<file path="src/rtl/nf10_axis_pkt_gen.sv">
// nf10_axis_pkt_gen
// AXI4-Stream master that emits deterministic test packets on the 256-bit
// NetFPGA-10G data path. A start pulse in IDLE latches the packet length,
// the packet count and the inter-frame gap, and the run then proceeds with
// no further input except backpressure.
//
// Ports
//   aclk, reset        clock, synchronous active-high reset
//   start              one-cycle run request, honoured only in IDLE
//   pkt_len            packet length in bytes (0 means 64)
//   num_pkts           packets per run (0 means no run, just clears pkt_count)
//   ifg_cycles         idle cycles between packets
//   busy               high while SEND or GAP
//   pkt_count          packets completed since the last accepted start
//   m_axis_*           AXI4-Stream master (tdata/tstrb/tuser/tvalid/tready/tlast)
//
// Byte lane j of beat b carries (32*b + j) mod 256, which is simply
// {b[2:0], j[4:0]}. tuser carries {dst, src, length} in its low 32 bits.
module nf10_axis_pkt_gen #(
   parameter int         C_M_AXIS_DATA_WIDTH  = 256,
   parameter int         C_M_AXIS_TUSER_WIDTH = 128,
   parameter logic [7:0] C_SRC_PORT           = 8'h01,
   parameter logic [7:0] C_DST_PORT           = 8'h04
) (
   input  logic                              aclk,
   input  logic                              reset,
   input  logic                              start,
   input  logic [15:0]                       pkt_len,
   input  logic [15:0]                       num_pkts,
   input  logic [7:0]                        ifg_cycles,
   output logic                              busy,
   output logic [31:0]                       pkt_count,
   output logic [C_M_AXIS_DATA_WIDTH-1:0]    m_axis_tdata,
   output logic [C_M_AXIS_DATA_WIDTH/8-1:0]  m_axis_tstrb,
   output logic [C_M_AXIS_TUSER_WIDTH-1:0]   m_axis_tuser,
   output logic                              m_axis_tvalid,
   input  logic                              m_axis_tready,
   output logic                              m_axis_tlast
);

   localparam int STRB_W = C_M_AXIS_DATA_WIDTH / 8;

   typedef enum logic [1:0] {IDLE, SEND, GAP} state_t;

   state_t      state;
   logic [15:0] len_q;
   logic [15:0] rem_q;
   logic [7:0]  ifg_q;
   logic [7:0]  gap_cnt;
   logic [10:0] beat;

   function automatic logic [15:0] eff_len(input logic [15:0] l);
      return (l == 16'd0) ? 16'd64 : l;
   endfunction

   // Index of the last beat, (L-1) >> 5; 11 bits cover L up to 65535.
   function automatic logic [10:0] last_beat(input logic [15:0] l);
      logic [15:0] m;
      m = eff_len(l) - 16'd1;
      return m[15:5];
   endfunction

   function automatic logic [C_M_AXIS_DATA_WIDTH-1:0] beat_data(input logic [10:0] b);
      logic [C_M_AXIS_DATA_WIDTH-1:0] d;
      d = '0;
      for (int j = 0; j < STRB_W; j++)
         d[8*j +: 8] = {b[2:0], 5'(j)};
      return d;
   endfunction

   function automatic logic [STRB_W-1:0] beat_strb(input logic [10:0] b,
                                                   input logic [15:0] l);
      logic [STRB_W-1:0] s;
      logic [15:0]       e;
      e = eff_len(l);
      s = '1;
      // Partial last beat keeps only the low (L mod 32) lanes.
      if (b == last_beat(l) && e[4:0] != 5'd0)
         s = ~(s << e[4:0]);
      return s;
   endfunction

   function automatic logic [C_M_AXIS_TUSER_WIDTH-1:0] beat_user(input logic [15:0] l);
      logic [C_M_AXIS_TUSER_WIDTH-1:0] u;
      u        = '0;
      u[15:0]  = eff_len(l);
      u[23:16] = C_SRC_PORT;
      u[31:24] = C_DST_PORT;
      return u;
   endfunction

   // Contents of the beat that would be presented after the next load.
   // In IDLE the length comes straight from the port so the first beat can
   // be registered on the same edge that latches it.
   logic [10:0]                     nxt_beat;
   logic [15:0]                     src_len;
   logic [C_M_AXIS_DATA_WIDTH-1:0]  nxt_data;
   logic [STRB_W-1:0]               nxt_strb;
   logic [C_M_AXIS_TUSER_WIDTH-1:0] nxt_user;
   logic                            nxt_last;

   always_comb begin
      src_len  = (state == IDLE) ? pkt_len : len_q;
      nxt_beat = 11'd0;
      if (state == SEND && !m_axis_tlast)
         nxt_beat = beat + 11'd1;
      nxt_data = beat_data(nxt_beat);
      nxt_strb = beat_strb(nxt_beat, src_len);
      nxt_user = beat_user(src_len);
      nxt_last = (nxt_beat == last_beat(src_len));
   end

   always_ff @(posedge aclk) begin
      if (reset) begin
         state         <= IDLE;
         len_q         <= '0;
         rem_q         <= '0;
         ifg_q         <= '0;
         gap_cnt       <= '0;
         beat          <= '0;
         busy          <= 1'b0;
         pkt_count     <= '0;
         m_axis_tdata  <= '0;
         m_axis_tstrb  <= '0;
         m_axis_tuser  <= '0;
         m_axis_tvalid <= 1'b0;
         m_axis_tlast  <= 1'b0;
      end else begin
         case (state)
            IDLE: begin
               if (start) begin
                  pkt_count <= '0;
                  if (num_pkts != 16'd0) begin
                     len_q         <= pkt_len;
                     rem_q         <= num_pkts;
                     ifg_q         <= ifg_cycles;
                     state         <= SEND;
                     busy          <= 1'b1;
                     beat          <= nxt_beat;
                     m_axis_tvalid <= 1'b1;
                     m_axis_tdata  <= nxt_data;
                     m_axis_tstrb  <= nxt_strb;
                     m_axis_tuser  <= nxt_user;
                     m_axis_tlast  <= nxt_last;
                  end
               end
            end

            SEND: begin
               if (m_axis_tvalid && m_axis_tready) begin
                  if (m_axis_tlast) begin
                     pkt_count <= pkt_count + 32'd1;
                     rem_q     <= rem_q - 16'd1;
                  end
                  if (m_axis_tlast && rem_q == 16'd1) begin
                     state         <= IDLE;
                     busy          <= 1'b0;
                     m_axis_tvalid <= 1'b0;
                     m_axis_tlast  <= 1'b0;
                  end else if (m_axis_tlast && ifg_q != 8'd0) begin
                     state         <= GAP;
                     gap_cnt       <= ifg_q;
                     m_axis_tvalid <= 1'b0;
                     m_axis_tlast  <= 1'b0;
                  end else begin
                     // Next beat, or first beat of the next packet with no bubble.
                     beat         <= nxt_beat;
                     m_axis_tdata <= nxt_data;
                     m_axis_tstrb <= nxt_strb;
                     m_axis_tuser <= nxt_user;
                     m_axis_tlast <= nxt_last;
                  end
               end
            end

            GAP: begin
               // gap_cnt is loaded with ifg, so tvalid is low for ifg cycles.
               if (gap_cnt == 8'd1) begin
                  state         <= SEND;
                  beat          <= nxt_beat;
                  m_axis_tvalid <= 1'b1;
                  m_axis_tdata  <= nxt_data;
                  m_axis_tstrb  <= nxt_strb;
                  m_axis_tuser  <= nxt_user;
                  m_axis_tlast  <= nxt_last;
               end else begin
                  gap_cnt <= gap_cnt - 8'd1;
               end
            end

            default: state <= IDLE;
         endcase
      end
   end

endmodule

</file>
<file path="config.mk">
export PLATFORM = ihp-sg13g2
export DESIGN_NAME = nf10_axis_pkt_gen
export DESIGN_NICKNAME = d
export VERILOG_FILES = /design/src/rtl/nf10_axis_pkt_gen.sv
export SDC_FILE = /design/constraint.sdc
export NUM_CORES = 1
export LEC_CHECK = 0
export BUFFER_PORTS_ARGS = -buffer_cell sg13g2_buf_4
export CAP_MARGIN = 20
export CELL_PAD_IN_SITES_DETAIL_PLACEMENT = 1
export CELL_PAD_IN_SITES_GLOBAL_PLACEMENT = 1
export CORE_MARGIN = 22
export CORE_UTILIZATION = 36
export DETAILED_ROUTE_END_ITERATION = 8
export PLACE_DENSITY_LB_ADDON = 0.1
export RECOVER_POWER = 50
export SETUP_SLACK_MARGIN = 0.4
export SLEW_MARGIN = 25
export SYNTH_ARGS = -nofsm -noshare
export SYNTH_HDL_FRONTEND = slang
export SYNTH_SLANG_ARGS = --single-unit
</file>
<file path="constraint.sdc">
create_clock -name aclk -period 2.7 [get_ports aclk]
set_input_delay 0.27 -clock aclk [delete_from_list [all_inputs] [get_ports aclk]]
set_output_delay 0.27 -clock aclk [all_outputs]
set_load 0.01 [all_outputs]
</file>
==> flow_summary.json, run 1 <==
{
  "ant_nets": 0,
  "comb_power_share_pct": 13.7,
  "power.leakage_nw": 1570,
  "ys_types": 35,
  "grt_pass1_vias": 9792,
  "drv_fanout": 1,
  "seqCellArea_sq_mm": 0.00705,
  "layout_common_cells": "buf_1 (240), tielo (190), dfrbpq_1 (144), tiehi (144), buf_4 (140)",
  "root_buffer": "buf_8",
  "period_share_pct": 81.8,
  "seq_area_frac_synth_pct": 39.6,
  "synthFlopType": "dfrbpq_1",
  "hold_path.class": "input port to flop",
  "fin_nets": 1768,
  "drtIter0Drc": 471,
  "well_tap_count": 0,
  "p_int_mw": 5.14,
  "holdWs_ns": 0.0644,
  "yosysTopAreaCell": "dfrbpq_1",
  "max_freq_mhz": 453,
  "endpoint_kind": "flop",
  "drv_cap": 0,
  "rows": 58,
  "max-vdd-ir-drop_mv": 4.39,
  "routabilityCongestion": 0.701,
  "htree_levels": 5,
  "cts_inserted_buffers": 49,
  "port_buffers": 304,
  "grt_pass1_wl_microns": 79500,
  "yosys_warnings": 1,
  "final_util_pct": 47.0,
  "core_sq_mm": 0.0487,
  "dieArea_sq_mm": 0.0710,
  "synth_top_area_share_pct": 39.6,
  "multi_input_area_sq_mm": 0.00725,
  "cts.clk_slew.worst_paths_ns": 0.03,
  "grt_overflow": 0,
  "hpwlAfterDp_microns": 45300,
  "pwr-share-seq_pct": 46.9,
  "hold_viol": 0,
  "p_clk_share_pct": 39.4,
  "die_h_microns": 266,
  "yosys-top-cells-area": "dfrbpq_1 (40%), buf_1 (18%), a21oi_1 (5.5%)",
  "layout-drive-gt1-share_pct": 12.7,
  "cts.path.max_buffers": 3,
  "worstPathBufferInverterCount": 5,
  "via_count": 9085,
  "wire_per_inst_microns": 31.2,
  "start_util_pct": 36.6,
  "cp_top_family": "simple AND/OR/NAND/NOR gates",
  "cp_slowest_stage_delay_ns": 0.24,
  "setup_violations": 0,
  "crit_chain": "buf_8 -> nor4_1 -> a21o_2 -> and3_2 -> a221oi_1 -> buf_1 -> buf_1 -> and3_1 -> nor4_2 -> nand3_1 -> buf_2 -> nor4_2 -> buf_8 -> a21oi_1",
  "max_slew.worst_pin.slew_ns": 0.476,
  "worst_ep_required_time_ns": 2.95,
  "cts_tree": "done",
  "powerDensity_mw_per_mm2": 287,
  "maxSlewHeadroom_pct": 81.0,
  "layout_commonest_cell": "buf_1",
  "swShare_pct": 21.8,
  "setup_tns_ns": 0,
  "rsz0062_at_grt": "yes",
  "die_w_microns": 266,
  "finalCriticalPeriod_ns": 2.21,
  "p_total_mw": 6.57,
  "grt_max_degree": 17,
  "nFillCells": 3563,
  "syn_inst": 1374,
  "drt_wl_total_microns": 54200,
  "fin_skew_ns": 0.0108,
  "stdcell_area_sq_mm": 0.0229,
  "drcViolationCount": 0,
  "dr.pass1.iters": 4,
  "final_cell_count_no_fill": 1738,
  "place_inst": 1659,
  "status": "finished, violations left",
  "post-route-worst-setup-slack_ns": 0.491,
  "clock_sinks": 144,
  "ctsHoldBuffers": 0,
  "clkLatencyLatePin_ns": 0.38,
  "boundaryPins": 495,
  "drv_slew": 0,
  "ys_ff_latch": 144,
  "cpMaxStageDelayCell": "dfrbpq_1",
  "dpl-instance-area_sq_mm": 0.0220,
  "syn-cell-area_sq_mm": 0.0178,
  "avgViaCountPerCell": 5.23,
  "antenna_found_initial": 0,
  "violations": "max-fanout violations",
  "area_delta_synth_final_pct": 28.5,
  "grtUsageTotal_pct": 9.87,
  "switchingPower_mw": 1.44,
  "critPathKind": "flop to flop",
  "worstPathMaxFanout": 8,
  "worst_setup_path_start_kind": "flop",
  "n_antenna_cell": 0,
  "syn_area_per_cell_sq_um": 13.0,
  "critPathArrivalTime_ns": 2.46,
  "dp_slack_ns": 0.269
}
[power groups by stage]
stage | clock network (mW) | logic, mW | registers, mW
after CTS | 2.64 | 0.940 | 3.09
after global placement | 0 | 0.925 | 3.11
after floorplan | 0 | 0.583 | 3.11
after detailed placement | 0 | 0.935 | 3.11
final | 2.59 | 0.899 | 3.08
after global routing | 2.74 | 0.996 | 3.09
[state kept, by name, indices dropped and copies added, names as in the netlist]
name           cells
busy               1
m_axis_tlast       1
gap_cnt            8
ifg_q              8
m_axis_tstrb      31
beat              11
m_axis_tuser      17
m_axis_tvalid      1
rem_q             16
state              2
pkt_count         32
len_q             16
[worst min-delay path: stages]
cell and delay [ns]:
buf_4 0.06, nand2_1 0.03, a21oi_1 0.05
[path summary, 6_finish.rpt]
check / start / end / slack (ns) / cells after the start
max: state[0] / m_axis_tstrb[10] / 0.49 / 14
min: ifg_cycles[1] / ifg_q[1] / 0.06 / 3
max reg2reg: state[0] / m_axis_tstrb[10] / 0.49 / 14
min reg2reg: len_q[15] / len_q[15] / 0.31 / 2
[synth_stat cells (3+ instances only)]
cell	instances
or3_1	3
buf_2	15
and3_1	8
and2_1	15
dfrbpq_1	144
a221oi_1	8
nor2_1	133
nand3_1	26
inv_1	28
buf_1	437
xor2_1	14
buf_4	4
o21ai_1	98
mux2_1	33
or4_1	7
nand2b_1	7
or2_1	10
xnor2_1	18
nand2_1	102
a22oi_1	25
nor4_2	3
nor3_1	39
nor4_1	25
and4_1	4
nand3b_1	9
nor2b_1	13
a21o_1	13
a21oi_1	109
nand4_1	15
[repair_timing]
item,in CTS,in global routing
setup buffers,3,11
endpoints found under the setup margin,25,43
pin swaps,2,9
gates resized for setup,4,22
hold endpoints to repair,0,0
[layout make-up]
cell class              count  share of cell area [%]
clock buffers              49                    6.57
flip-flops and latches    144                    30.8
multi-input cells         742                    31.7
clock inverters            16                   0.380
repair buffers            425                    19.3
tie cells                 334                    10.6
inverters                  28                   0.666
[metal layers]
layer	GRT usage, %	routed length (microns)	vias to the layer above
Metal1	-	-	4732
Metal2	22.7	26900	4272
Metal3	17.3	26800	81
Metal4	0	520	0
Metal5	0	0	-
[cells by family (layout without fill, tap and decap cells)]
| kind of cell | after synthesis | after routing | share of synthesized area (%) |
|---|---|---|---|
| AO/OA/AOI/OAI | 255 | 255 | 13.8 |
| XOR/XNOR | 32 | 32 | 2.61 |
| buffers and inverters | 486 | 518 | 20.0 |
| flip-flops | 144 | 144 | 39.6 |
| multiplexers | 33 | 33 | 3.36 |
| other | 2 | 334 | 0.0815 |
| AND/OR/NAND/NOR | 422 | 422 | 20.5 |
Power figures use the tool's default switching activity.
==> run 2, diff against run 1 <==
- ABC_AREA: not set -> 1
- CORE_UTILIZATION: 36 -> 32
- clock period: 2.7 -> 1.9 ns (I/O delays scaled with it)
==> flow_summary.json, run 2 <==
{
  "status": "finished, violations left",
  "violations": "max-fanout violations, negative setup slack",
  "largest_reg_flops": 32,
  "clock_sinks": 144,
  "yosys_warnings": 1,
  "yosys-top-cells-area": "dfrbpq_1 (41%), buf_1 (17%), a21oi_1 (7.9%)",
  "well_tap_count": 0,
  "finalCriticalPeriod_ns": 2.78,
  "cpMaxStageDelayCell": "dfrbpq_2",
  "largest_register": "pkt_count",
  "grtUsageTotal_pct": 9.36,
  "synthMostInstantiatedCell": "buf_1",
  "hold_viol": 0,
  "cts_tree": "done",
  "maxSlewHeadroom_pct": 88.6,
  "cts.path.max_buffers": 3,
  "r2r_setup_slack_ns": -0.88,
  "dr.pass1.iters": 4,
  "drcViolationCount": 0,
  "root_buffer": "buf_8",
  "drt_wl_total_microns": 59400,
  "avgViaCountPerCell": 4.80,
  "ant_nets": 0,
  "grt_pass1_wl_microns": 80400,
  "die_w_microns": 275,
  "start_util_pct": 32.6,
  "p_total_mw": 19.9,
  "ys_types": 28,
  "hold_path.class": "input port to flop",
  "synthFlopType": "dfrbpq_1",
  "layout_common_cells": "buf_1 (446), tielo (190), tiehi (144)",
  "yosysTopAreaCell": "dfrbpq_1",
  "worstPathMaxFanout": 5,
  "layout_commonest_cell": "buf_1",
  "drv_cap": 0,
  "syn_area_per_cell_sq_um": 12.2,
  "rr_startpoint": "state[0]",
  "period_share_pct": 146,
  "core_sq_mm": 0.0524,
  "die_h_microns": 275,
  "grt_pass1_vias": 10300,
  "critPathKind": "flop to flop",
  "boundaryPins": 495,
  "synth_top_area_share_pct": 41.3,
  "fin_nets": 2138,
  "worstHoldStart": "ifg_cycles[7]",
  "syn-cell-area_sq_mm": 0.0171,
  "stdcell_area_sq_mm": 0.0269,
  "critPathArrivalTime_ns": 3.02,
  "cp_slowest_stage_delay_ns": 0.19,
  "endpoint_kind": "flop",
  "dp_slack_ns": -0.627,
  "worst_hold_path.num_cells": 3,
  "seq_area_frac_synth_pct": 41.3,
  "layout-drive-gt1-share_pct": 23.0,
  "port_buffers": 304,
  "worst_setup_path_start_kind": "flop",
  "via_count": 10100,
  "ys_ff_latch": 144,
  "area_delta_synth_final_pct": 57.3,
  "cts_inserted_buffers": 49,
  "rows": 60,
  "path_common_cell": "buf_2",
  "worst_ep_required_time_ns": 2.14,
  "rr_endpoint": "m_axis_tstrb[16]",
  "dpl-instance-area_sq_mm": 0.0231,
  "power.leakage_nw": 1560,
  "setup_violations": 37,
  "reg_top3": "pkt_count x32, m_axis_tstrb x31, m_axis_tuser x17",
  "grt_max_degree": 17,
  "clkLatencyLatePin_ns": 0.38,
  "drv_slew": 0,
  "cts.clk_slew.worst_paths_ns": 0.03,
  "hpwlAfterDp_microns": 45700,
  "max_slew.worst_pin.slew_ns": 0.285,
  "grt_overflow": 0,
  "n_antenna_cell": 0,
  "antenna_found_initial": 0,
  "routabilityCongestion": 0.677,
  "htree_levels": 5,
  "rsz0062_at_grt": "yes",
  "ff2ff_path_depth": 31,
  "netlist_top_cells_count": "buf_1 (411), nand2_1 (153), a21oi_1 (149)",
  "wire_per_inst_microns": 28.2,
  "drtIter0Drc": 434,
  "fin_skew_ns": 0.0112,
  "dieArea_sq_mm": 0.0757,
  "drv_fanout": 1,
  "post-route-worst-setup-slack_ns": -0.878,
  "powerDensity_mw_per_mm2": 739,
  "max_freq_mhz": 360,
  "holdPathEnd": "ifg_q[7]",
  "syn_inst": 1400,
  "max-vdd-ir-drop_mv": 11.5
}
run 2: changes by cell type in the layout (fill, tap and decap cells not counted), moves of 41 or more:
| cell | change |
|---|---|
| buf_1 | +206 |
| buf_2 | +41 |
| buf_8 | +45 |
| inv_1 | +78 |
| nand2_2 | +45 |
| nor2_1 | -59 |
| nor2_2 | +41 |
run 2: worst max path at each step:
stage                        start                to  slack, ns
after floorplan           state[1]  m_axis_tstrb[21]      -0.31
after global routing      state[1]  m_axis_tstrb[16]      -1.01
final                     state[0]  m_axis_tstrb[16]      -0.88
after global placement    state[1]   m_axis_tstrb[4]      -0.55
after detailed placement  state[0]   m_axis_tstrb[4]      -0.63
after CTS                 state[0]  m_axis_tstrb[20]      -0.42
run 2: through the flow:
stage / utilization, % / cells / TNS (ns) / hold slack, ns
floorplan: - / 1732 / -7.42 / 0.267
global placement: 44.1 / 1900 / -13.19 / 0.281
detailed placement: 44.1 / 1900 / -16.63 / 0.287
CTS: 48.9 / 2034 / -12.56 / 0.00104
global route: 51.3 / 2108 / -30.30 / 0.00217
finish: 51.3 / 2108 / -23.09 / 0.0275
run 2: logic make-up (layout without fill, tap and decap cells):
logic type                after synthesis  count (layout)  share of synthesized area (%)
buffers and inverters                 551             927                           22.7
xor gates and xnor gates                9               9                          0.764
DFF                                   144             144                           41.3
AOI/OAI and AO/OA                     282             282                           15.4
other                                   2             334                         0.0849
and+or+nand+nor                       412             412                           19.8
run 2: timing repair:
item                                   in CTS  in global routing
hold buffers                                5                  1
pin swaps                                  48                 83
resized for setup                          78                261
setup buffers                              64                 73
setup endpoints to repair                 157                193
endpoints found under the hold margin       5                  1
cloned                                      0                  0
run 2: layer usage:
metal	GRT usage (%)	up-vias	routed length, microns
Metal2	23.4	4631	32700
Metal3	14.8	133	25400
Metal4	0.216	0	1340
Metal5	0	-	0
Metal1	-	5346	-
run 2: power by group:
group          internal (mW)  total [mW]  switching [mW]
combinational           5.35        10.5            5.12
clock                   2.52        3.72            1.20
sequential              5.33        5.68           0.352
run 2: final cells by class:
cell class | count | area, sq um
Tie cell | 334 | 2420
Clock inverter | 16 | 87.1
Clock buffer | 49 | 1500
Sequential cell | 144 | 7070
Timing Repair Buffer | 733 | 8280
Inverter | 129 | 780
Fill cell | 3862 | 25500
Multi-Input combinational cell | 703 | 6740
run 2: critical path: cells and delay by family (launching register included):
family          cells  cell delay (ns)
flops               1             0.19
simple gates        4             0.35
compound gates      3             0.23
buf+inv            24             1.87
